The PDK used here is IHP SG13G2 with a modified .lib file: the timing, capacitance and power values were changed, while the .lef, .gds and wire RC files are unchanged. All results below are for the modified .lib, and differ from what the original PDK gives.

`src/rtl/lift_pkg.sv`:
```
// -----------------------------------------------------------------------------
// lift_pkg
// Shared definitions for the lift controller slice:
//   - lift_state_e   : controller state enumeration (IDLE, MOVE, DOOR_OPEN)
//   - IDLE/MOVE/DOOR_OPEN : the same encodings as plain logic constants, used
//                      as the FSM state register values
//   - DIR_UP/DIR_DOWN: direction-memory encodings
//   - tmr_width()    : width of a down/up counter able to hold the larger of
//                      the travel and dwell periods
// -----------------------------------------------------------------------------
package lift_pkg;

    typedef enum logic [1:0] {
        LIFT_IDLE      = 2'd0,
        LIFT_MOVE      = 2'd1,
        LIFT_DOOR_OPEN = 2'd2
    } lift_state_e;

    localparam logic [1:0] IDLE      = LIFT_IDLE;
    localparam logic [1:0] MOVE      = LIFT_MOVE;
    localparam logic [1:0] DOOR_OPEN = LIFT_DOOR_OPEN;

    localparam logic DIR_UP   = 1'b1;
    localparam logic DIR_DOWN = 1'b0;

    // One shared timer serves both travel and dwell, so it must hold the
    // larger period (the dwell counter is loaded with DOOR_CYC itself).
    function automatic int tmr_width(input int travel_cyc, input int door_cyc);
        int max_v;
        max_v = (travel_cyc > door_cyc) ? travel_cyc : door_cyc;
        if (max_v < 1) begin
            return 1;
        end else begin
            return $clog2(max_v + 1);
        end
    endfunction

endpackage : lift_pkg

```
`src/rtl/lift_req_scan.sv`:
```
// -----------------------------------------------------------------------------
// lift_req_scan
// Combinational SCAN look-ahead: reports whether any pending call lies
// strictly beyond the given floor in the travel direction (ahead) or strictly
// beyond it in the opposite direction (behind). The floor itself counts as
// neither.
// Ports:
//   pending_i  [NUM_FLOORS] outstanding-call bitmap
//   floor_i    [FLOOR_W]    reference floor
//   dir_up_i   [1]          direction memory (1 = up)
//   ahead_o    [1]          a call exists beyond floor_i in dir_up_i direction
//   behind_o   [1]          a call exists beyond floor_i in the other direction
// -----------------------------------------------------------------------------
module lift_req_scan
    import lift_pkg::*;
#(
    parameter int NUM_FLOORS = 8,
    parameter int FLOOR_W    = $clog2(NUM_FLOORS)
) (
    input  logic [NUM_FLOORS-1:0] pending_i,
    input  logic [FLOOR_W-1:0]    floor_i,
    input  logic                  dir_up_i,
    output logic                  ahead_o,
    output logic                  behind_o
);

    logic [NUM_FLOORS-1:0] above_s;
    logic [NUM_FLOORS-1:0] below_s;
    logic                  any_above_s;
    logic                  any_below_s;

    // Masks of floors strictly above / strictly below the reference floor.
    always_comb begin
        above_s = '0;
        below_s = '0;
        for (int i = 0; i < NUM_FLOORS; i++) begin
            if (FLOOR_W'(i) > floor_i) begin
                above_s[i] = 1'b1;
            end else if (FLOOR_W'(i) < floor_i) begin
                below_s[i] = 1'b1;
            end else begin
                above_s[i] = 1'b0;
                below_s[i] = 1'b0;
            end
        end
    end

    assign any_above_s = |(pending_i & above_s);
    assign any_below_s = |(pending_i & below_s);

    // Map above/below onto ahead/behind according to the direction memory.
    always_comb begin
        if (dir_up_i == DIR_UP) begin
            ahead_o  = any_above_s;
            behind_o = any_below_s;
        end else begin
            ahead_o  = any_below_s;
            behind_o = any_above_s;
        end
    end

endmodule : lift_req_scan

```
`src/rtl/lift_ctrl.sv`:
```
// -----------------------------------------------------------------------------
// lift_ctrl
// Single-car elevator controller. Floor calls are latched into a pending
// bitmap and served in SCAN order: keep the current direction while calls
// remain ahead, then reverse. Travel time per floor and door dwell are
// modelled by one internal timer.
// Optional feature macro: LIFT_ESTOP_EN adds the estop input (freezes
// travel/dwell timers; car reports stopped, door state unchanged).
// Ports:
//   clk        [1]          clock, rising edge
//   reset_n    [1]          asynchronous active-low reset
//   req_valid  [1]          floor call present this cycle
//   req_floor  [FLOOR_W]    requested floor, values >= NUM_FLOORS ignored
//   estop      [1]          emergency stop (only with LIFT_ESTOP_EN)
//   floor      [FLOOR_W]    current car floor
//   up/down    [1]          car moving up / down
//   door       [1]          door open
//   stop       [1]          car stationary
//   arrived    [1]          one-cycle pulse when the door opens for a call
//   pending    [NUM_FLOORS] outstanding-call bitmap
// -----------------------------------------------------------------------------
module lift_ctrl
    import lift_pkg::*;
#(
    parameter int NUM_FLOORS = 8,
    parameter int FLOOR_W    = $clog2(NUM_FLOORS),
    parameter int TRAVEL_CYC = 4,
    parameter int DOOR_CYC   = 8
) (
    input  logic                  clk,
    input  logic                  reset_n,
    input  logic                  req_valid,
    input  logic [FLOOR_W-1:0]    req_floor,
`ifdef LIFT_ESTOP_EN
    input  logic                  estop,
`endif
    output logic [FLOOR_W-1:0]    floor,
    output logic                  up,
    output logic                  down,
    output logic                  door,
    output logic                  stop,
    output logic                  arrived,
    output logic [NUM_FLOORS-1:0] pending
);

    localparam int                 TMR_W       = tmr_width(TRAVEL_CYC, DOOR_CYC);
    localparam logic [TMR_W-1:0]   TRAVEL_LAST = TMR_W'(TRAVEL_CYC - 1);
    localparam logic [TMR_W-1:0]   DOOR_LOAD   = TMR_W'(DOOR_CYC);
    localparam logic [TMR_W-1:0]   TMR_ONE     = TMR_W'(1);
    localparam logic [FLOOR_W-1:0] TOP_FLOOR   = FLOOR_W'(NUM_FLOORS - 1);
    localparam logic [FLOOR_W-1:0] BOT_FLOOR   = '0;

    // State registers and their next-state values
    logic [1:0]            state_q,   state_d;
    logic [FLOOR_W-1:0]    floor_q,   floor_d;
    logic                  dir_up_q,  dir_up_d;
    logic [TMR_W-1:0]      timer_q,   timer_d;
    logic [NUM_FLOORS-1:0] pending_q, pending_d;
    logic                  arrived_q, arrived_d;
    logic                  up_q,      up_d;
    logic                  down_q,    down_d;
    logic                  door_q,    door_d;
    logic                  stop_q,    stop_d;

    logic                  estop_s;
    logic                  req_in_range_s;
    logic                  door_hit_s;
    logic                  req_take_s;
    logic                  at_limit_s;
    logic [FLOOR_W-1:0]    step_floor_s;
    logic [FLOOR_W-1:0]    scan_floor_s;
    logic                  ahead_s;
    logic                  behind_s;
    logic [NUM_FLOORS-1:0] cur_onehot_s;
    logic [NUM_FLOORS-1:0] step_onehot_s;
    logic [NUM_FLOORS-1:0] set_mask_s;
    logic [NUM_FLOORS-1:0] clr_mask_s;
    logic                  pend_here_s;
    logic                  pend_step_s;
    logic                  clr_en_s;
    logic [FLOOR_W-1:0]    clr_floor_s;

`ifdef LIFT_ESTOP_EN
    assign estop_s = estop;
`else
    assign estop_s = 1'b0;
`endif

    // Zero-extend before comparing so NUM_FLOORS == 2**FLOOR_W does not wrap.
    assign req_in_range_s = ({1'b0, req_floor} < (FLOOR_W + 1)'(NUM_FLOORS));
    // A call for the floor the door is already open at only extends the dwell.
    assign door_hit_s     = req_valid && req_in_range_s &&
                            (state_q == DOOR_OPEN) && (req_floor == floor_q);
    assign req_take_s     = req_valid && req_in_range_s && !door_hit_s;

    // Floor the car will reach on the next travel step; pinned at the ends.
    always_comb begin
        if (dir_up_q == DIR_UP) begin
            at_limit_s = (floor_q == TOP_FLOOR);
        end else begin
            at_limit_s = (floor_q == BOT_FLOOR);
        end
        if (at_limit_s) begin
            step_floor_s = floor_q;
        end else if (dir_up_q == DIR_UP) begin
            step_floor_s = floor_q + FLOOR_W'(1);
        end else begin
            step_floor_s = floor_q - FLOOR_W'(1);
        end
    end

    // While moving, decisions are taken about the floor being arrived at;
    // otherwise about the floor the car is standing at.
    assign scan_floor_s = (state_q == MOVE) ? step_floor_s : floor_q;

    lift_req_scan #(
        .NUM_FLOORS (NUM_FLOORS),
        .FLOOR_W    (FLOOR_W)
    ) u_scan (
        .pending_i  (pending_q),
        .floor_i    (scan_floor_s),
        .dir_up_i   (dir_up_q),
        .ahead_o    (ahead_s),
        .behind_o   (behind_s)
    );

    // One-hot decodes of the current and next floors and of the call.
    always_comb begin
        cur_onehot_s  = '0;
        step_onehot_s = '0;
        set_mask_s    = '0;
        for (int i = 0; i < NUM_FLOORS; i++) begin
            cur_onehot_s[i]  = (floor_q == FLOOR_W'(i));
            step_onehot_s[i] = (step_floor_s == FLOOR_W'(i));
            set_mask_s[i]    = req_take_s && (req_floor == FLOOR_W'(i));
        end
    end

    assign pend_here_s = |(pending_q & cur_onehot_s);
    assign pend_step_s = |(pending_q & step_onehot_s);

    // SCAN state machine: next state, floor, direction, timer, arrival pulse.
    always_comb begin
        state_d     = state_q;
        floor_d     = floor_q;
        dir_up_d    = dir_up_q;
        timer_d     = timer_q;
        arrived_d   = 1'b0;
        clr_en_s    = 1'b0;
        clr_floor_s = floor_q;
        case (state_q)
            IDLE: begin
                if (estop_s) begin
                    state_d = IDLE;
                end else if (pend_here_s) begin
                    state_d     = DOOR_OPEN;
                    timer_d     = DOOR_LOAD;
                    arrived_d   = 1'b1;
                    clr_en_s    = 1'b1;
                    clr_floor_s = floor_q;
                end else if (ahead_s) begin
                    state_d = MOVE;
                    timer_d = '0;
                end else if (behind_s) begin
                    state_d  = MOVE;
                    dir_up_d = !dir_up_q;
                    timer_d  = '0;
                end else begin
                    state_d = IDLE;
                end
            end
            MOVE: begin
                if (estop_s) begin
                    timer_d = timer_q;
                end else if (timer_q >= TRAVEL_LAST) begin
                    timer_d = '0;
                    floor_d = step_floor_s;
                    if (pend_step_s) begin
                        state_d     = DOOR_OPEN;
                        timer_d     = DOOR_LOAD;
                        arrived_d   = 1'b1;
                        clr_en_s    = 1'b1;
                        clr_floor_s = step_floor_s;
                    end else if (ahead_s) begin
                        state_d = MOVE;
                    end else begin
                        state_d = IDLE;
                    end
                end else begin
                    timer_d = timer_q + TMR_W'(1);
                end
            end
            DOOR_OPEN: begin
                if (door_hit_s) begin
                    timer_d = DOOR_LOAD;
                end else if (estop_s) begin
                    timer_d = timer_q;
                end else if (timer_q <= TMR_ONE) begin
                    timer_d = '0;
                    if (ahead_s) begin
                        state_d = MOVE;
                    end else if (behind_s) begin
                        state_d  = MOVE;
                        dir_up_d = !dir_up_q;
                    end else begin
                        state_d = IDLE;
                    end
                end else begin
                    timer_d = timer_q - TMR_W'(1);
                end
            end
            default: begin
                state_d  = IDLE;
                timer_d  = '0;
                dir_up_d = DIR_UP;
            end
        endcase
    end

    // Clear mask for the floor being served this cycle.
    always_comb begin
        clr_mask_s = '0;
        for (int i = 0; i < NUM_FLOORS; i++) begin
            clr_mask_s[i] = clr_en_s && (clr_floor_s == FLOOR_W'(i));
        end
    end

    // Clear is applied after set so a call for the floor being served is
    // absorbed by that service.
    assign pending_d = (pending_q | set_mask_s) & ~clr_mask_s;

    // Output decode from next state so the indicators are registered.
    always_comb begin
        if ((state_d == MOVE) && !estop_s) begin
            up_d   = dir_up_d;
            down_d = !dir_up_d;
        end else begin
            up_d   = 1'b0;
            down_d = 1'b0;
        end
        stop_d = !(up_d || down_d);
        door_d = (state_d != MOVE);
    end

    // Sequential state and registered outputs.
    always_ff @(posedge clk or negedge reset_n) begin
        if (!reset_n) begin
            state_q   <= IDLE;
            floor_q   <= '0;
            dir_up_q  <= DIR_UP;
            timer_q   <= '0;
            pending_q <= '0;
            arrived_q <= 1'b0;
            up_q      <= 1'b0;
            down_q    <= 1'b0;
            door_q    <= 1'b1;
            stop_q    <= 1'b1;
        end else begin
            state_q   <= state_d;
            floor_q   <= floor_d;
            dir_up_q  <= dir_up_d;
            timer_q   <= timer_d;
            pending_q <= pending_d;
            arrived_q <= arrived_d;
            up_q      <= up_d;
            down_q    <= down_d;
            door_q    <= door_d;
            stop_q    <= stop_d;
        end
    end

    assign floor   = floor_q;
    assign up      = up_q;
    assign down    = down_q;
    assign door    = door_q;
    assign stop    = stop_q;
    assign arrived = arrived_q;
    assign pending = pending_q;

endmodule : lift_ctrl
```
`config.mk`:
```
export PLATFORM = ihp-sg13g2
export DESIGN_NAME = lift_ctrl
export DESIGN_NICKNAME = d
export VERILOG_FILES = /design/src/rtl/lift_pkg.sv /design/src/rtl/lift_req_scan.sv /design/src/rtl/lift_ctrl.sv
export SDC_FILE = /design/constraint.sdc
export NUM_CORES = 1
export LEC_CHECK = 0
export BUFFER_PORTS_ARGS = -buffer_cell sg13g2_buf_2
export CORE_ASPECT_RATIO = 0.9
export CORE_MARGIN = 20
export CORE_UTILIZATION = 46
export CTS_BUF_LIST = sg13g2_buf_8
export CTS_CLUSTER_DIAMETER = 100
export CTS_CLUSTER_SIZE = 5
export DETAILED_ROUTE_END_ITERATION = 6
export LIB_FILES = /design/modified/sg13g2_stdcell_typ_1p20V_25C.lib
export PLACE_DENSITY = 0.69
export SLEW_MARGIN = 5
export SYNTH_ARGS = -nofsm -noshare
export SYNTH_HDL_FRONTEND = slang
export SYNTH_SLANG_ARGS = --single-unit
```
`constraint.sdc`:
```
create_clock -name clk -period 1.89 [get_ports clk]
set_input_delay 0.0945 -clock clk [delete_from_list [all_inputs] [get_ports clk]]
set_output_delay 0.0945 -clock clk [all_outputs]
set_load 0.01 [all_outputs]
```
`ihp-sg13g2_excerpts/config.mk`:
```
# From ihp-sg13g2/config.mk (excerpt)
# The design's config.mk overrides what is set with ?=.
export DONT_USE_CELLS += \
sg13g2_lgcp_1 \
sg13g2_sighold \
sg13g2_slgcp_1 \
sg13g2_dfrbp_2
export CORE_MARGIN ?= 17.5
export PLACE_DENSITY ?= 0.65
export MIN_ROUTING_LAYER    ?= Metal2
export MAX_ROUTING_LAYER    ?= Metal5
```
`ihp-sg13g2_excerpts/tech.lef`:
```
# From ihp-sg13g2/lef/sg13g2_tech.lef (excerpt)
LAYER Metal2
  TYPE ROUTING ;
  DIRECTION VERTICAL ;
  PITCH 0.48 ;
  WIDTH 0.20 ;
END Metal2
LAYER Metal3
  TYPE ROUTING ;
  DIRECTION HORIZONTAL ;
  PITCH 0.42 ;
  WIDTH 0.20 ;
END Metal3
LAYER Metal4
  TYPE ROUTING ;
  DIRECTION VERTICAL ;
  PITCH 0.48 ;
  WIDTH 0.20 ;
END Metal4
LAYER Metal5
  TYPE ROUTING ;
  DIRECTION HORIZONTAL ;
  PITCH 0.42 ;
  WIDTH 0.20 ;
END Metal5
# From ihp-sg13g2/lef/sg13g2_stdcell.lef (excerpt)
SITE CoreSite
  CLASS CORE ;
  SIZE 0.48 BY 3.78 ;
END CoreSite
```
`ihp-sg13g2_excerpts/setRC.tcl`:
```
# From ihp-sg13g2/setRC.tcl (excerpt)
# Resistance in kohm and capacitance in pF, per um of wire. Final timing uses extracted values instead.
set_layer_rc -layer Metal2 -resistance 2.53519E-03 -capacitance 1.69121E-04
set_layer_rc -layer Metal3 -resistance 1.54329E-03 -capacitance 1.82832E-04
set_layer_rc -layer Metal4 -resistance 6.31424E-04 -capacitance 1.66454E-04
set_layer_rc -layer Metal5 -resistance 6.84051E-04 -capacitance 8.57431E-05
set_wire_rc -signal -resistance 2.07259E-03 -capacitance 1.73072E-04
set_wire_rc -clock -resistance 2.48603E-03 -capacitance 1.44812E-04
```
`ihp-sg13g2_excerpts/modified/cells.lib`:
```
/* Modified .lib (not the original IHP SG13G2 values) */
/* An excerpt, not the whole library; the values are the modified ones that the flow read. It holds,
   for a selection of cell families, the type with the most total area after synthesis of run 1. It
   also covers part of the worst setup path after layout of run 1. Delay tables are given for some
   arcs of that path, cut to the rows and columns near its slews and loads. Of an arc's conditions,
   only those that set its delay on the path are kept. The other tables are samples, cut to their
   first index points. Other cells, attributes and tables are omitted. */
/* /design/modified/sg13g2_stdcell_typ_1p20V_25C.lib (modified) */
library (sg13g2_stdcell_typ_1p20V_25C) {
  delay_model : table_lookup;
  capacitive_load_unit (1,pf);
  leakage_power_unit : "1pW";
  time_unit : "1ns";
  voltage_unit : "1V";
  nom_voltage : 1.2;
  power_lut_template (POWER_7x7ds1) {
    variable_1 : input_transition_time;
    variable_2 : total_output_net_capacitance;
  }
  lu_table_template (TIMING_DELAY_7x7ds1) {
    variable_1 : input_net_transition;
    variable_2 : total_output_net_capacitance;
  }
  power_lut_template (passive_POWER_7x1ds1) {
    variable_1 : input_transition_time;
  }
  cell (sg13g2_a21oi_1) {
    area : 9.072;
    cell_leakage_power : 97.3055;
    pin (Y) {
      direction : "output";
      function : "!((A1*A2)+B1)";
      timing () {
        related_pin : "B1";
        timing_sense : negative_unate;
        timing_type : combinational;
        when : "(A1 * !A2)";
        cell_fall (TIMING_DELAY_7x7ds1) {
          index_1 ("0.0186, 0.0966");
          index_2 ("0.001, 0.0234, 0.039");
          values ( \
            "0.0300525, 0.100377, 0.147258", \
            "0.0594655, 0.162706, 0.213681" \
          );
        }
      }
      internal_power () {
        related_pin : "B1";
        rise_power (POWER_7x7ds1) {
          index_1 ("0.0186, 0.0966, 0.174");
          index_2 ("0.001, 0.0234");
          values ( \
            "0.00123468, 0.00148102", \
            "0.00120195, 0.00134401", \
            "0.00128673, 0.00130186" \
          );
        }
      }
    }
    pin (A1) {
      direction : "input";
      capacitance : 0.00340573;
      rise_capacitance : 0.00337409;
      fall_capacitance : 0.00343737;
    }
    pin (A2) {
      direction : "input";
      capacitance : 0.00344592;
      rise_capacitance : 0.00349828;
      fall_capacitance : 0.00339357;
    }
    pin (B1) {
      direction : "input";
      capacitance : 0.00325247;
      rise_capacitance : 0.00333214;
      fall_capacitance : 0.0031728;
    }
  }
  cell (sg13g2_and2_1) {
    area : 9.072;
    cell_leakage_power : 140.362;
    pin (X) {
      direction : "output";
      function : "(A*B)";
    }
    pin (A) {
      direction : "input";
      capacitance : 0.00279682;
      rise_capacitance : 0.00279881;
      fall_capacitance : 0.00279481;
    }
    pin (B) {
      direction : "input";
      capacitance : 0.00278973;
      rise_capacitance : 0.00284845;
      fall_capacitance : 0.00273101;
    }
  }
  cell (sg13g2_and3_1) {
    area : 12.7008;
    pin (X) {
      direction : "output";
      function : "(A*B*C)";
      timing () {
        related_pin : "A";
        timing_sense : positive_unate;
        timing_type : combinational;
        cell_fall (TIMING_DELAY_7x7ds1) {
          index_1 ("0.0186, 0.0966");
          index_2 ("0.001, 0.0234");
          values ( \
            "0.0549013, 0.106798", \
            "0.0864921, 0.139728" \
          );
        }
      }
    }
    pin (A) {
      direction : "input";
      capacitance : 0.00278929;
      rise_capacitance : 0.00278146;
      fall_capacitance : 0.00279711;
    }
    pin (B) {
      direction : "input";
      capacitance : 0.00276585;
      rise_capacitance : 0.00281218;
      fall_capacitance : 0.00271952;
    }
    pin (C) {
      direction : "input";
      capacitance : 0.00277473;
      rise_capacitance : 0.00283427;
      fall_capacitance : 0.00271519;
    }
  }
  cell (sg13g2_buf_2) {
    area : 9.072;
    pin (X) {
      direction : "output";
      function : "A";
      timing () {
        related_pin : "A";
        timing_sense : positive_unate;
        timing_type : combinational;
        cell_fall (TIMING_DELAY_7x7ds1) {
          index_1 ("0.0186, 0.0966, 0.174");
          index_2 ("0.001, 0.0468");
          values ( \
            "0.0799725, 0.160564", \
            "0.127501, 0.209795", \
            "0.158748, 0.243538" \
          );
        }
      }
    }
    pin (A) {
      direction : "input";
      capacitance : 0.00280261;
      rise_capacitance : 0.00284941;
      fall_capacitance : 0.00275581;
    }
  }
  cell (sg13g2_buf_8) {
    area : 23.5872;
    cell_leakage_power : 623.421;
    pin (X) {
      direction : "output";
      function : "A";
    }
    pin (A) {
      direction : "input";
      capacitance : 0.00916538;
      rise_capacitance : 0.00931847;
      fall_capacitance : 0.00901231;
    }
  }
  cell (sg13g2_dfrbpq_1) {
    area : 48.9888;
    cell_leakage_power : 331.835;
    pin (Q) {
      direction : "output";
      function : "IQ";
    }
    pin (CLK) {
      direction : "input";
      capacitance : 0.00404373;
      rise_capacitance : 0.00433525;
      fall_capacitance : 0.00370363;
      internal_power () {
        rise_power (passive_POWER_7x1ds1) {
          index_1 ("0.0186, 0.0966, 0.174");
          values ( \
            "0.00762229, 0.00735574, 0.00737396" \
          );
        }
      }
    }
    pin (D) {
      direction : "input";
      capacitance : 0.00207265;
      rise_capacitance : 0.00205791;
      fall_capacitance : 0.00208739;
    }
    pin (RESET_B) {
      direction : "input";
      capacitance : 0.00742652;
      rise_capacitance : 0.00744102;
      fall_capacitance : 0.00741443;
    }
    ff (IQ,IQN) {
      clear : "RESET_B'";
      clocked_on : "CLK";
      next_state : "D";
    }
  }
  cell (sg13g2_dfrbpq_2) {
    area : 50.8032;
    pin (Q) {
      direction : "output";
      function : "IQ";
      timing () {
        related_pin : "CLK";
        timing_sense : non_unate;
        timing_type : rising_edge;
        cell_fall (TIMING_DELAY_7x7ds1) {
          index_1 ("0.0186, 0.0966");
          index_2 ("0.0468, 0.078, 0.1296");
          values ( \
            "0.240627, 0.277439, 0.337684", \
            "0.280008, 0.31686, 0.377041" \
          );
        }
      }
    }
    pin (CLK) {
      direction : "input";
      capacitance : 0.00405743;
      rise_capacitance : 0.00434944;
      fall_capacitance : 0.00371674;
    }
    pin (D) {
      direction : "input";
      capacitance : 0.00207799;
      rise_capacitance : 0.00206346;
      fall_capacitance : 0.00209253;
    }
    pin (RESET_B) {
      direction : "input";
      capacitance : 0.00749085;
      rise_capacitance : 0.00750598;
      fall_capacitance : 0.00747825;
    }
    ff (IQ,IQN) {
      clear : "RESET_B'";
      clocked_on : "CLK";
      next_state : "D";
    }
  }
  cell (sg13g2_inv_1) {
    area : 5.4432;
    cell_leakage_power : 76.8639;
    pin (Y) {
      direction : "output";
      function : "!(A)";
    }
    pin (A) {
      direction : "input";
      capacitance : 0.00306817;
      rise_capacitance : 0.00312354;
      fall_capacitance : 0.00301281;
    }
  }
  cell (sg13g2_inv_2) {
    area : 7.2576;
    pin (Y) {
      direction : "output";
      function : "!(A)";
      timing () {
        related_pin : "A";
        timing_sense : negative_unate;
        timing_type : combinational;
        cell_rise (TIMING_DELAY_7x7ds1) {
          index_1 ("0.0186, 0.0966");
          index_2 ("0.001, 0.0468");
          values ( \
            "0.0155572, 0.0733428", \
            "0.0292872, 0.110243" \
          );
        }
      }
    }
    pin (A) {
      direction : "input";
      capacitance : 0.00607212;
      rise_capacitance : 0.00618075;
      fall_capacitance : 0.00596348;
    }
  }
  cell (sg13g2_mux2_1) {
    area : 18.144;
    cell_leakage_power : 169.974;
    pin (X) {
      direction : "output";
      function : "(!S*A0)+(S*A1)";
      timing () {
        related_pin : "A0";
        timing_sense : positive_unate;
        timing_type : combinational;
        cell_rise (TIMING_DELAY_7x7ds1) {
          index_1 ("0.0186, 0.0966, 0.174");
          index_2 ("0.001, 0.0234");
          values ( \
            "0.0847611, 0.160528", \
            "0.122863, 0.198986", \
            "0.14879, 0.225872" \
          );
        }
      }
    }
    pin (A0) {
      direction : "input";
      capacitance : 0.00325324;
      rise_capacitance : 0.00330292;
      fall_capacitance : 0.00320355;
    }
    pin (A1) {
      direction : "input";
      capacitance : 0.00337499;
      rise_capacitance : 0.00342447;
      fall_capacitance : 0.00332551;
    }
    pin (S) {
      direction : "input";
      capacitance : 0.00590886;
      rise_capacitance : 0.00596301;
      fall_capacitance : 0.00585472;
    }
  }
  cell (sg13g2_nand2_1) {
    area : 7.2576;
    cell_leakage_power : 79.6207;
    pin (Y) {
      direction : "output";
      function : "!(A*B)";
      timing () {
        related_pin : "B";
        timing_sense : negative_unate;
        timing_type : combinational;
        cell_fall (TIMING_DELAY_7x7ds1) {
          index_1 ("0.0186, 0.0966");
          index_2 ("0.001, 0.0234");
          values ( \
            "0.0392682, 0.143556", \
            "0.0668577, 0.184867" \
          );
        }
      }
    }
    pin (A) {
      direction : "input";
      capacitance : 0.00415574;
      rise_capacitance : 0.0042158;
      fall_capacitance : 0.00409568;
    }
    pin (B) {
      direction : "input";
      capacitance : 0.00428849;
      rise_capacitance : 0.00445828;
      fall_capacitance : 0.00411869;
    }
  }
  cell (sg13g2_nor2_1) {
    area : 7.2576;
    cell_leakage_power : 113.605;
    pin (Y) {
      direction : "output";
      function : "!(A+B)";
    }
    pin (A) {
      direction : "input";
      capacitance : 0.00304068;
      rise_capacitance : 0.00301218;
      fall_capacitance : 0.00306918;
    }
    pin (B) {
      direction : "input";
      capacitance : 0.00291906;
      rise_capacitance : 0.00299277;
      fall_capacitance : 0.00284534;
    }
  }
  cell (sg13g2_nor4_1) {
    area : 10.8864;
    pin (Y) {
      direction : "output";
      function : "!(A+B+C+D)";
      timing () {
        related_pin : "C";
        timing_sense : negative_unate;
        timing_type : combinational;
        cell_rise (TIMING_DELAY_7x7ds1) {
          index_1 ("0.0186, 0.0966, 0.174");
          index_2 ("0.001, 0.0234");
          values ( \
            "0.0927498, 0.346321", \
            "0.115488, 0.370868", \
            "0.13162, 0.394125" \
          );
        }
      }
    }
    pin (A) {
      direction : "input";
      capacitance : 0.00298675;
      rise_capacitance : 0.0029524;
      fall_capacitance : 0.00302109;
    }
    pin (B) {
      direction : "input";
      capacitance : 0.003003;
      rise_capacitance : 0.00299387;
      fall_capacitance : 0.00301212;
    }
    pin (C) {
      direction : "input";
      capacitance : 0.00297233;
      rise_capacitance : 0.00298617;
      fall_capacitance : 0.00295848;
    }
    pin (D) {
      direction : "input";
      capacitance : 0.00283259;
      rise_capacitance : 0.00292446;
      fall_capacitance : 0.00274073;
    }
  }
  cell (sg13g2_o21ai_1) {
    area : 9.072;
    cell_leakage_power : 82.316;
    pin (Y) {
      direction : "output";
      function : "!((A1+A2)*B1)";
      timing () {
        related_pin : "A1";
        timing_sense : negative_unate;
        timing_type : combinational;
        cell_rise (TIMING_DELAY_7x7ds1) {
          index_1 ("0.0186, 0.0966, 0.174");
          index_2 ("0.001, 0.0234");
          values ( \
            "0.0855571, 0.286243", \
            "0.122046, 0.327721", \
            "0.145772, 0.363219" \
          );
        }
      }
      internal_power () {
        related_pin : "B1";
        rise_power (POWER_7x7ds1) {
          index_1 ("0.0186, 0.0966, 0.174");
          index_2 ("0.001, 0.0234");
          values ( \
            "0.00117378, 0.00152972", \
            "0.00106748, 0.00136613", \
            "0.00117025, 0.00126587" \
          );
        }
      }
    }
    pin (A1) {
      direction : "input";
      capacitance : 0.00472017;
      rise_capacitance : 0.00484985;
      fall_capacitance : 0.00459049;
    }
    pin (A2) {
      direction : "input";
      capacitance : 0.00467684;
      rise_capacitance : 0.00493856;
      fall_capacitance : 0.00441512;
    }
    pin (B1) {
      direction : "input";
      capacitance : 0.00449348;
      rise_capacitance : 0.00461947;
      fall_capacitance : 0.0043675;
    }
  }
  cell (sg13g2_or2_1) {
    area : 9.072;
    cell_leakage_power : 78.1286;
    pin (X) {
      direction : "output";
      function : "(A+B)";
      timing () {
        related_pin : "A";
        timing_sense : positive_unate;
        timing_type : combinational;
        cell_rise (TIMING_DELAY_7x7ds1) {
          index_1 ("0.0186, 0.0966, 0.174");
          index_2 ("0.001, 0.0234, 0.039");
          values ( \
            "0.0518574, 0.112554, 0.152512", \
            "0.086048, 0.147226, 0.187233", \
            "0.108097, 0.170075, 0.210044" \
          );
        }
      }
    }
    pin (A) {
      direction : "input";
      capacitance : 0.00274031;
      rise_capacitance : 0.00272982;
      fall_capacitance : 0.00275079;
    }
    pin (B) {
      direction : "input";
      capacitance : 0.0025498;
      rise_capacitance : 0.00260735;
      fall_capacitance : 0.00249225;
    }
  }
  cell (sg13g2_xor2_1) {
    area : 14.5152;
    cell_leakage_power : 153.398;
    pin (X) {
      direction : "output";
      function : "(A^B)";
      timing () {
        related_pin : "A";
        timing_sense : non_unate;
        timing_type : combinational;
        cell_rise (TIMING_DELAY_7x7ds1) {
          index_1 ("0.0186, 0.0966, 0.174");
          index_2 ("0.001, 0.0234");
          values ( \
            "0.0534408, 0.173507", \
            "0.079479, 0.203628", \
            "0.0954135, 0.228983" \
          );
        }
      }
    }
    pin (A) {
      direction : "input";
      capacitance : 0.00821574;
      rise_capacitance : 0.00831352;
      fall_capacitance : 0.00811794;
    }
    pin (B) {
      direction : "input";
      capacitance : 0.00734392;
      rise_capacitance : 0.00745998;
      fall_capacitance : 0.00722786;
    }
  }
}
```
The following results are with the modified .lib, not the original.
; ---- Cells and area after synthesis of run 1, for the excerpt's cell types
[synth_cell_usage]
columns = lib_cell, count, area_um2
row1 = dfrbpq_1, 22, 1077.8
row2 = a21oi_1, 30, 272.2
row3 = o21ai_1, 25, 226.8
row4 = mux2_1, 11, 199.6
row5 = nand2_1, 23, 166.9
row6 = nor2_1, 22, 159.7
row7 = buf_8, 4, 94.3
row8 = inv_1, 13, 70.8
row9 = and2_1, 5, 45.4
row10 = xor2_1, 3, 43.5
row11 = or2_1, 4, 36.3
row12 = nor4_1, 3, 32.7
row13 = and3_1, 2, 25.4
row14 = buf_2, 2, 18.1
row15 = inv_2, 1, 7.3
row16 = other types (19), 94, 1063.0
row17 = total, 264, 3539.7

; ---- Slew, load and delay along the final worst setup path of run 1
; Loads are pin plus wire capacitance. Wire resistance can move a delay away from a plain table lookup.
[layout_launch]
path_type = flip-flop to flip-flop
launch_clk_at_ns = 0.2043
[layout_path_arcs]
columns = lib_cell, pins, edges, input_wire_delay_ns, input_slew_ns, fanout, load_cap_pF, arc_delay_ns
row1 = dfrbpq_2, CLK->Q, rise->fall, 0.0000, 0.0452, 7, 0.0523, 0.2601
row2 = buf_2, A->X, fall->fall, 0.0010, 0.0936, 2, 0.0138, 0.1485
row3 = inv_2, A->Y, fall->rise, 0.0001, 0.0460, 4, 0.0224, 0.0510
row4 = nand2_1, B->Y, rise->fall, 0.0002, 0.0484, 2, 0.0067, 0.0776
row5 = a221oi_1, A1->Y, fall->rise, 0.0000, 0.0591, 2, 0.0127, 0.3064
row6 = a221oi_1, A1->Y, rise->fall, 0.0002, 0.2972, 1, 0.0038, 0.2127
row7 = buf_2, A->X, fall->fall, 0.0000, 0.1624, 3, 0.0158, 0.1813
row8 = o21ai_1, A1->Y, fall->rise, 0.0002, 0.0531, 2, 0.0080, 0.1655
row9 = buf_1, A->X, rise->rise, 0.0001, 0.1468, 1, 0.0040, 0.1380
row10 = a21oi_1, B1->Y, rise->fall, 0.0000, 0.0404, 2, 0.0080, 0.0632
row11 = buf_1, A->X, fall->fall, 0.0001, 0.1048, 1, 0.0037, 0.1236
row12 = and3_1, A->X, fall->fall, 0.0000, 0.0319, 2, 0.0088, 0.0785
row13 = nor4_1, C->Y, fall->rise, 0.0001, 0.0351, 1, 0.0046, 0.1387
[layout_path_end]
t_arrival_ns = 2.1514
required_ns = 1.9299
setup_slack_ns = -0.2216

The following results are with the modified .lib, not the original.
==> results of run 1 <==
## synth_stat cells, drive strengths merged
| library cell | number | share of area [%] |
|---|---|---|
| nand4 | 3 | 0.92 |
| o21ai | 25 | 6.4 |
| nand3 | 14 | 3.6 |
| or4 | 1 | 0.41 |
| nor3 | 9 | 2.3 |
| nand3b | 2 | 0.72 |
| nor2b | 18 | 4.8 |
| mux2 | 11 | 5.6 |
| nor4 | 3 | 0.92 |
| nand2b | 12 | 3.4 |
| a221oi | 9 | 3.7 |
| and3 | 2 | 0.72 |
| a21o | 7 | 2.6 |
| a21oi | 33 | 8.9 |
| a22oi | 6 | 1.8 |
| or3 | 2 | 0.72 |
| and2 | 5 | 1.3 |
| buf | 13 | 6.7 |
| nor2 | 23 | 4.8 |
| inv | 14 | 2.2 |
| dfrbpq | 22 | 30 |
| xor2 | 3 | 1.2 |
| or2 | 4 | 1.0 |
| nand2 | 23 | 4.7 |
## stage by stage
| stage | instance area [µm²] | total power, µW | worst slack [ns] | TNS (ns) | util, % |
|---|---|---|---|---|---|
| after floorplan | 3570 | 1860 | -0.0273 | -0.0273 | - |
| after global placement | 4270 | 2540 | -0.144 | -1.32 | 58.4 |
| after detailed placement | 4270 | 2570 | -0.202 | -2.64 | 58.4 |
| after CTS | 4630 | 3080 | -0.127 | -1.47 | 63.2 |
| after global routing | 4740 | 3430 | -0.350 | -4.84 | 64.8 |
| final | 4740 | 3210 | -0.222 | -2.45 | 64.8 |
## metal layers
layer / part of all wire, % / global-route usage (%) / vias to the layer above / wire length (µm)
Metal1: - / - / 1227 / -
Metal2: 45 / 18.9 / 1111 / 4220
Metal3: 48 / 13.3 / 114 / 4510
Metal4: 6.7 / 0 / 0 / 623
Metal5: 0 / 0 / - / 0
## worst max-delay path by stage
stage | from | endpoint | slack (ns) | depth (start not counted)
2_1_floorplan | state_q[1] | timer_q[3] | -0.03 | 9
3_3_place_gp | state_q[0] | down | -0.14 | 9
3_5_place_dp | dir_up_q | pending[4] | -0.20 | 10
4_1_cts | state_q[0] | down | -0.13 | 10
5_1_grt | dir_up_q | down | -0.35 | 12
6_report | dir_up_q | down | -0.22 | 12
## layout make-up
type,instances,share of cell area (%)
multi-input combinational,215,46.6
clock buffer,5,2.49
sequential,22,22.9
timing repair buffer,144,25.9
clock inverter,3,0.345
inverter,14,1.72
## sequential cells by signal, indices dropped and copies added (netlist names)
| signal | count |
|---|---|
| pending | 8 |
| down | 1 |
| dir_up_q | 1 |
| floor | 3 |
| state_q | 2 |
| timer_q | 4 |
| up | 1 |
| arrived | 1 |
| stop | 1 |
## cell families after synthesis
group           after synthesis
flops                        22
simple gates                121
xor+xnor                      3
mux                          11
buf+inv                      27
compound gates               80
## critical path: cells and delay by family (launching register included)
kind,cells,cell delay (ns)
AOI/OAI and AO/OA,4,0.75
buffers and inverters,5,0.64
DFF,1,0.26
and+or+nand+nor,3,0.30
## power groups by stage
| stage | logic [µW] | clock network, µW | registers [µW] |
|---|---|---|---|
| floorplan | 1120 | 0 | 748 |
| global placement | 1770 | 0 | 770 |
| detailed placement | 1800 | 0 | 773 |
| CTS | 1970 | 346 | 766 |
| global route | 2270 | 366 | 788 |
| finish | 2090 | 347 | 772 |
## timing repair
action,in CTS,in global routing
resized for setup,21,11
pin swaps,23,15
endpoints found under the setup margin,19,19
hold buffers,0,0
setup buffers,18,8
==> results.sh, run 1 <==
export IMPL_violations="setup timing"
export IMPL_diodes=0
export IMPL_synth_simple_area_share_pct=30.3
export IMPL_final_common_cell="buf_1"
export IMPL_ys_seq_area_share_pct=30.4
export IMPL_switching_share_pct=49.8
export IMPL_grt_total_usage_pct=7.89
export IMPL_max_slew_margin_rel_pct=82.6
export IMPL_start_util_pct=48.4
export IMPL_endpoint_kind="flop"
export IMPL_synthXorXnorAreaFrac_pct=1.23
export IMPL_rsz0062_at_grt="true"
export IMPL_portBuffers=21
export IMPL_clk_latency_ns=0.21
export IMPL_max_stage_delay_ns=0.31
export IMPL_worst_pin_slew_ns=0.436
export IMPL_timing_final_ws_setup_ns=-0.222
export IMPL_numClockSinks=22
export IMPL_final_cells=403
export IMPL_grt_pass1_wl_um=14800
export IMPL_layout_drive_gt1_share_pct=20.1
export IMPL_ys_types=34
export IMPL_rows=21
export IMPL_finalClockSkew_ns=0.00776
export IMPL_cts_tree="done"
export IMPL_timing_rr_start="dir_up_q"
export IMPL_cp_required_ns=1.93
export IMPL_cts_root_buf="buf_8"
export IMPL_status="finished, violations left"
export IMPL_drc_errors=0
export IMPL_grt_pass1_vias=2410
export IMPL_net_switching_power_uw=1600
export IMPL_max_freq_ghz=0.474
export IMPL_pwr_share_clk_pct=10.8
export IMPL_finalCritPeriodShare_pct=112
export IMPL_worst_setup_path_type="flop to flop"
export IMPL_die_h_um=123
export IMPL_multi_input_area_mm2=0.00221
export IMPL_finalSetupViolations=18
export IMPL_gp_congestion=0.540
export IMPL_r2r_setup_slack_ns=-0.22
export IMPL_min_period_ns=2.11
export IMPL_clockBufferDepth=2
export IMPL_comb_power_share_pct=65.1
export IMPL_regArea_mm2=0.00109
export IMPL_cts_reportedPaths_clkPinSlew_ns=0.05
export IMPL_syn_avg_cell_area_um2=13.4
export IMPL_syn_nets=270
export IMPL_nNetsFinal=408
export IMPL_p_seq_share_pct=24.1
export IMPL_die_area_mm2=0.0163
export IMPL_first_iter_violations=185
export IMPL_mostFrequentLayoutCells="buf_1 (97), buf_2 (39), o21ai_1 (25), a21oi_1 (24), nand2_1 (22)"
export IMPL_yosysWarnings=1
export IMPL_viasPerCell=6.08
export IMPL_cpMaxStageDelayCell="a221oi_1"
export IMPL_core_area_mm2=0.00732
export IMPL_n_tap_cell=0
export IMPL_synth_compound_area_share_pct=23.4
export IMPL_power_internal_uw=1610
export IMPL_dp_cells=369
export IMPL_wl_per_cell_um=23.2
export IMPL_die_x_um=132
export IMPL_p_leak_uw=0.161
export IMPL_reg2reg_to="down"
export IMPL_overflow=0
export IMPL_grt_max_degree=9
export IMPL_hp_class="primary input to async pin"
export IMPL_numCtsBuffers=5
export IMPL_slew_violations=0
export IMPL_ys_ff_latch=22
export IMPL_fill_cells=425
export IMPL_vias=2452
export IMPL_drv_fanout=0
export IMPL_syn_area_mm2=0.00354
export IMPL_path_cells="buf_2, inv_2, nand2_1, a221oi_1, a221oi_1, buf_2, o21ai_1, buf_1, a21oi_1, buf_1, and3_1, nor4_1"
export IMPL_io_pins=22
export IMPL_postRouteAntennaNets=0
export IMPL_areaGrowthSynthToFinish_pct=33.9
export IMPL_htree_levels=2
export IMPL_fin_hold_ws_ns=0.164
export IMPL_path_max_fanout=7
export IMPL_peakVddDrop_uv=4260
export IMPL_cap_viol_max_count=0
export IMPL_cp_data_arrival_time_ns=2.15
export IMPL_power_density_mw_per_mm2=677
export IMPL_hold_violations=0
export IMPL_synth_mux_area_share_pct=5.64
export IMPL_drt_total_wl_um=9360
export IMPL_rr_worst_depth=12
export IMPL_antenna_found_initial=0
export IMPL_startpoint_type="flop"
export IMPL_synth_comb_area_leader="simple AND/OR/NAND/NOR gates"
export IMPL_dp_hpwl_um=7030
export IMPL_first_pass_iters=4
export IMPL_syn_inst=264
Note: power is estimated with default switching activity, not from simulation.
==> inputs of run 2 (changes only) <==
--- a/config.mk
+++ b/config.mk
@@ -5,16 +5,17 @@
 export SDC_FILE = /design/constraint.sdc
 export NUM_CORES = 1
 export LEC_CHECK = 0
+export ABC_AREA = 1
 export BUFFER_PORTS_ARGS = -buffer_cell sg13g2_buf_2
 export CORE_ASPECT_RATIO = 0.9
 export CORE_MARGIN = 20
 export CORE_UTILIZATION = 46
 export CTS_BUF_LIST = sg13g2_buf_8
-export CTS_CLUSTER_DIAMETER = 100
+export CTS_CLUSTER_DIAMETER = 30
 export CTS_CLUSTER_SIZE = 5
 export DETAILED_ROUTE_END_ITERATION = 6
 export LIB_FILES = /design/modified/sg13g2_stdcell_typ_1p20V_25C.lib
-export PLACE_DENSITY = 0.69
+export PLACE_DENSITY = 0.7
 export SLEW_MARGIN = 5
 export SYNTH_ARGS = -nofsm -noshare
 export SYNTH_HDL_FRONTEND = slang
The following results are with the modified .lib, not the original.
==> run 2 against run 1 <==
  * The run now ends clean
  * Utilization decreased by 10 points
  * Largest cell class unchanged
  * Highest routed layer unchanged
  * Sequential share of layout area is 6.5 points higher
  * Register-to-register slack improved by 0.40 ns
  * Via count down 24%
  * Largest power group unchanged
  * Cell count decreased by 19%
  * First-iteration DRC count shrank 43%
  * Worst hold slack got worse by 0.031 ns
  * Area after synthesis down 5.9%
  * Combinational power decreased by 19%
  * Global-route usage shrank 1.7 points
  * Critical path type unchanged
  * Clock power shrank 3%
  * Synthesized cell count increased by 10%
==> results.sh, run 2 <==
export IMPL_status="finished clean"
export IMPL_numClockSinks=22
export IMPL_viasPerCell=5.69
export IMPL_highest_layer="Metal4"
export IMPL_cp_data_arrival_time_ns=1.79
export IMPL_antenna_found_initial=0
export IMPL_cap_viol_max_count=0
export IMPL_max_freq_ghz=0.585
export IMPL_multi_input_area_mm2=0.00193
export IMPL_nNetsFinal=332
export IMPL_grt_pass1_vias=1925
export IMPL_cpMaxStageDelayCell="dfrbpq_1"
export IMPL_ys_ff_latch=22
export IMPL_vias=1855
export IMPL_total_power_uw=2800
export IMPL_finalCritPeriodShare_pct=90.4
export IMPL_path_max_fanout=6
export IMPL_first_iter_violations=105
export IMPL_syn_inst=291
export IMPL_post_synth_most_frequent_cells="nor2_1 (85), inv_1 (41), nor3_1 (33)"
export IMPL_max_stage_delay_ns=0.22
export IMPL_synth_most_common_cell="nor2_1"
export IMPL_critPathBufInv=3
export IMPL_cts_tree="done"
export IMPL_dp_hpwl_um=5420
export IMPL_hp_class="primary input to async pin"
export IMPL_numCtsBuffers=5
export IMPL_clk_latency_ns=0.20
export IMPL_clockBufferDepth=2
export IMPL_path_cells="inv_1, nor2_2, inv_1, nor3_1, nor2b_2, a21oi_1, nand2_2, nand2b_2, nor3_2, a21oi_1, inv_1"
export IMPL_synth_area_leader_cell="dfrbpq_1"
export IMPL_wl_per_cell_um=20.6
export IMPL_power_density_mw_per_mm2=761
export IMPL_wl_metal3_um=3200
export IMPL_layout_drive_gt1_share_pct=22.4
export IMPL_postRouteAntennaNets=0
export IMPL_areaGrowthSynthToFinish_pct=10.5
export IMPL_portBuffers=21
export IMPL_start_util_pct=49.3
export IMPL_cts_reportedPaths_clkPinSlew_ns=0.04
export IMPL_grt_total_usage_pct=6.17
export IMPL_cts_root_buf="buf_8"
export IMPL_syn_nets=297
export IMPL_core_area_mm2=0.00675
export IMPL_n_tap_cell=0
export IMPL_p_leak_uw=0.188
export IMPL_wl_metal2_um=3330
export IMPL_die_h_um=121
export IMPL_ys_seq_area_share_pct=32.4
export IMPL_min_period_ns=1.71
export IMPL_cp_top_family="simple AND/OR/NAND/NOR gates"
export IMPL_final_common_cell="nor2_1"
export IMPL_regArea_mm2=0.00108
export IMPL_yosysWarnings=1
export IMPL_drt_total_wl_um=6700
export IMPL_die_x_um=130
export IMPL_synthTopCellsByArea="dfrbpq_1 (32%), nor2_1 (19%), nor3_1 (9.0%)"
export IMPL_finalSetupViolations=0
export IMPL_startpoint_type="flop"
export IMPL_rsz0062_at_grt="false"
export IMPL_fin_hold_ws_ns=0.133
export IMPL_syn_avg_cell_area_um2=11.4
export IMPL_peakVddDrop_uv=4310
export IMPL_syn_area_mm2=0.00333
export IMPL_fin_tns_setup_ns=0
export IMPL_io_pins=22
export IMPL_largest_reg_flops=8
export IMPL_htree_levels=2
export IMPL_hold_violations=0
export IMPL_grt_pass1_wl_um=11000
export IMPL_slew_violations=0
export IMPL_gp_congestion=0.490
export IMPL_ys_types=23
export IMPL_critPathMostFrequentCell="inv_1"
export IMPL_grt_max_degree=9
export IMPL_ys_flop_type="dfrbpq_1"
export IMPL_drc_errors=0
export IMPL_drv_fanout=0
export IMPL_die_area_mm2=0.0157
export IMPL_first_pass_iters=4
export IMPL_cp_required_ns=1.97
export IMPL_worst_pin_slew_ns=0.413
export IMPL_post_route_util_pct=54.5
export IMPL_mostFrequentLayoutCells="nor2_1 (85), inv_1 (43), nor3_1 (32), nor2_2 (23)"
export IMPL_worst_setup_path_type="flop to flop"
export IMPL_max_slew_margin_rel_pct=83.5
export IMPL_overflow=0
export IMPL_wl_metal4_um=174
export IMPL_fill_cells=410
export IMPL_finalClockSkew_ns=0.00524
export IMPL_diodes=0
export IMPL_rows=20
export IMPL_endpoint_kind="flop"
export IMPL_synth_top_area_share_pct=32.4
## run 2: changes by cell type after synthesis, sizes merged, moves of 10 or more
cell    delta
nand2b    -10
inv       +33
nor3      +31
o21ai     -25
a21oi     -10
mux2      -11
nand3     -11
nor2      +85
## run 2: logic make-up after synthesis
family	share of synthesized area, %
compound gates	6.43
buf+inv	9.97
simple gates	50.4
xor+xnor	0.872
flops	32.4
## run 2: cell type report
class	count	area share, %
Timing Repair Buffer	32	7.35
Multi-Input combinational cell	218	52.4
Sequential cell	22	29.4
Clock buffer	5	3.21
Clock inverter	2	0.296
Inverter	47	7.35
## run 2: path summary, 6_finish.rpt
kind                               from          to  slack, ns  cells after the start
max                          state_q[0]  timer_q[0]       0.18                     11
min                             reset_n     arrived       0.13                      1
max reg2reg                  state_q[0]  timer_q[0]       0.18                     11
min reg2reg                  timer_q[2]  timer_q[2]       0.37                      2
max in group asynchronous       reset_n  pending[1]       1.24                      2
min in group clk           req_floor[0]  pending[0]       0.25                      4
## run 2: stage by stage
stage | setup slack (ns) | cell area (µm²) | cells
after floorplan | 0.336 | 3330 | 291
after global placement | 0.128 | 3530 | 318
after detailed placement | 0.106 | 3530 | 318
after CTS | 0.0870 | 3660 | 325
after global routing | 0.0107 | 3680 | 326
final | 0.182 | 3680 | 326
## run 2: repair_timing
action,in CTS,in global routing
hold buffers,0,0
resized for setup,0,4
setup buffers,0,1
setup endpoints to repair,0,16
## run 2: report_power, final
group	total [µW]	switching, µW	internal [µW]
combinational	1690	1190	497
sequential	773	144	629
clock	336	149	186
total	2800	1490	1310
## run 2: routing by layer
metal / track usage, % / up-vias
Metal3: 10.4 / 48
Metal4: 0 / 0
Metal2: 14.9 / 815
Metal5: 0 / -
Metal1: - / 992
==> inputs of run 3 (changes only) <==
--- a/config.mk
+++ b/config.mk
@@ -16,6 +16,7 @@
 export DETAILED_ROUTE_END_ITERATION = 6
 export LIB_FILES = /design/modified/sg13g2_stdcell_typ_1p20V_25C.lib
 export PLACE_DENSITY = 0.7
+export REMOVE_ABC_BUFFERS = 1
 export SLEW_MARGIN = 5
 export SYNTH_ARGS = -nofsm -noshare
 export SYNTH_HDL_FRONTEND = slang
The following results are with the modified .lib, not the original.
==> run 3 against run 2 <==
  * Critical path depth grew 6
  * Routed wire length shrank 0.90%
  * Utilization grew 0.83 points
  * First-iteration DRC count shrank 50%
  * Sequential share of layout area shrank 0.49 points
  * Fmax shrank 2.3%
  * Setup slack lost 0.041 ns
  * Via count grew 0.32%
  * Global-route usage shrank 0.20 points
  * Critical path type unchanged
==> results.sh, run 3 (same netlist as run 2, synthesis figures left out) <==
export IMPL_grt_pass1_vias=1911
export IMPL_clk_latency_ns=0.20
export IMPL_grt_pass1_wl_um=10700
export IMPL_grt_max_degree=9
export IMPL_start_util_pct=49.3
export IMPL_drc_errors=0
export IMPL_overflow=0
export IMPL_wl_metal2_um=3280
export IMPL_cp_required_ns=1.96
export IMPL_vias=1861
export IMPL_rows=20
export IMPL_critPathMostFrequentCell="nor2_2"
export IMPL_max_stage_delay_ns=0.25
export IMPL_timing_rr_start="floor[0]"
export IMPL_dp_cells=318
export IMPL_n_tap_cell=0
export IMPL_drt_total_wl_um=6640
export IMPL_first_pass_iters=4
export IMPL_final_common_cell="nor2_1"
export IMPL_hp_class="primary input to async pin"
export IMPL_drv_fanout=0
export IMPL_numCtsBuffers=5
export IMPL_post_route_util_pct=55.3
export IMPL_core_area_mm2=0.00675
export IMPL_dp_hpwl_um=5310
export IMPL_hold_violations=0
export IMPL_largest_reg_flops=8
export IMPL_numClockSinks=22
export IMPL_areaGrowthSynthToFinish_pct=12.2
export IMPL_wl_metal3_um=3260
export IMPL_max_slew_margin_rel_pct=84.0
export IMPL_portBuffers=21
export IMPL_wl_metal4_um=94
export IMPL_status="finished clean"
export IMPL_mostFrequentLayoutCells="nor2_1 (85), inv_1 (43), nor3_1 (32), nor2_2 (23)"
export IMPL_io_pins=22
export IMPL_cp_data_arrival_time_ns=1.82
export IMPL_finalClockSkew_ns=0.00751
export IMPL_die_x_um=130
export IMPL_fin_hold_ws_ns=0.125
export IMPL_die_area_mm2=0.0157
export IMPL_path_max_fanout=7
export IMPL_cap_viol_max_count=0
export IMPL_rsz0062_at_grt="true"
export IMPL_min_period_ns=1.75
export IMPL_grt_total_usage_pct=5.98
export IMPL_cts_reportedPaths_clkPinSlew_ns=0.05
export IMPL_die_h_um=121
export IMPL_cpMaxStageDelayCell="dfrbpq_2"
export IMPL_final_cells=334
export IMPL_slew_violations=0
export IMPL_startpoint_type="flop"
export IMPL_antenna_found_initial=0
export IMPL_cts_tree="done"
export IMPL_viasPerCell=5.57
export IMPL_wl_per_cell_um=19.9
export IMPL_worst_setup_path_type="flop to flop"
export IMPL_clockBufferDepth=2
export IMPL_fill_cells=413
export IMPL_first_iter_violations=52
export IMPL_endpoint_kind="flop"
export IMPL_ctsHoldBuffers=0
export IMPL_crit_start="floor[0]"
export IMPL_layout_drive_gt1_share_pct=21.6
export IMPL_max_freq_ghz=0.572
export IMPL_path_cells="buf_1, nor3_2, nor2b_1, nor2b_2, nor2_2, inv_4, nor3_2, nor2_2, nand2_1, and2_1, nor2_2, nor2_2, nor2_2, inv_2, nand2_2, nor2_1, nor2_1"
export IMPL_critPathBufInv=3
export IMPL_postRouteAntennaNets=0
export IMPL_worst_pin_slew_ns=0.402
export IMPL_gp_congestion=0.484
export IMPL_cp_top_family="simple AND/OR/NAND/NOR gates"
export IMPL_cts_root_buf="buf_8"
export IMPL_finalCritPeriodShare_pct=92.5
export IMPL_finalSetupViolations=0
export IMPL_nNetsFinal=340
export IMPL_htree_levels=2
export IMPL_diodes=0
## run 3: cell types whose count changed in the layout (fill, tap and decap cells not counted), sizes merged
cell / change
buf: +8
## run 3: timing repair
action,CTS,global route
setup buffers,0,9
setup endpoints to repair,0,17
resized for setup,0,3
## run 3: worst paths after layout
kind | endpoint | slack (ns) | depth (start not counted)
setup reg to reg | pending[1] | 0.14 | 17
min in group clk | pending[5] | 0.25 | 4
hold reg to reg | timer_q[1] | 0.37 | 2
hold / removal | floor[1] | 0.13 | 1
setup / recovery | pending[1] | 0.14 | 17
max in group asynchronous | pending[5] | 1.26 | 2
## run 3: routing by layer
metal / up-vias / part of all wire [%] / track usage (%)
Metal5: - / 0 / 0
Metal3: 23 / 49 / 10.6
Metal1: 1012 / - / -
Metal4: 0 / 1.4 / 0
Metal2: 826 / 49 / 13.7
## run 3: per-stage QoR
step	setup TNS (ns)	setup WS [ns]	area, µm²
after floorplan	0	0.301	3270
after global placement	0	0.0832	3530
after detailed placement	0	0.104	3530
after CTS	0	0.0684	3660
after global routing	-0.0546	-0.0204	3740
final	0	0.141	3740
## run 3: area by class of cell
class                      instances  area (µm²)  area share (%)
multi-input combinational        218        1930            51.6
sequential                        22        1080            28.9
timing repair buffer              40         328            8.79
inverter                          47         270            7.24
clock buffer                       5         118            3.16
clock inverter                     2        10.9           0.291
Power of run 3 is not shown: default switching activity piles up to over one toggle a cycle in this logic, so the estimate is an artifact.
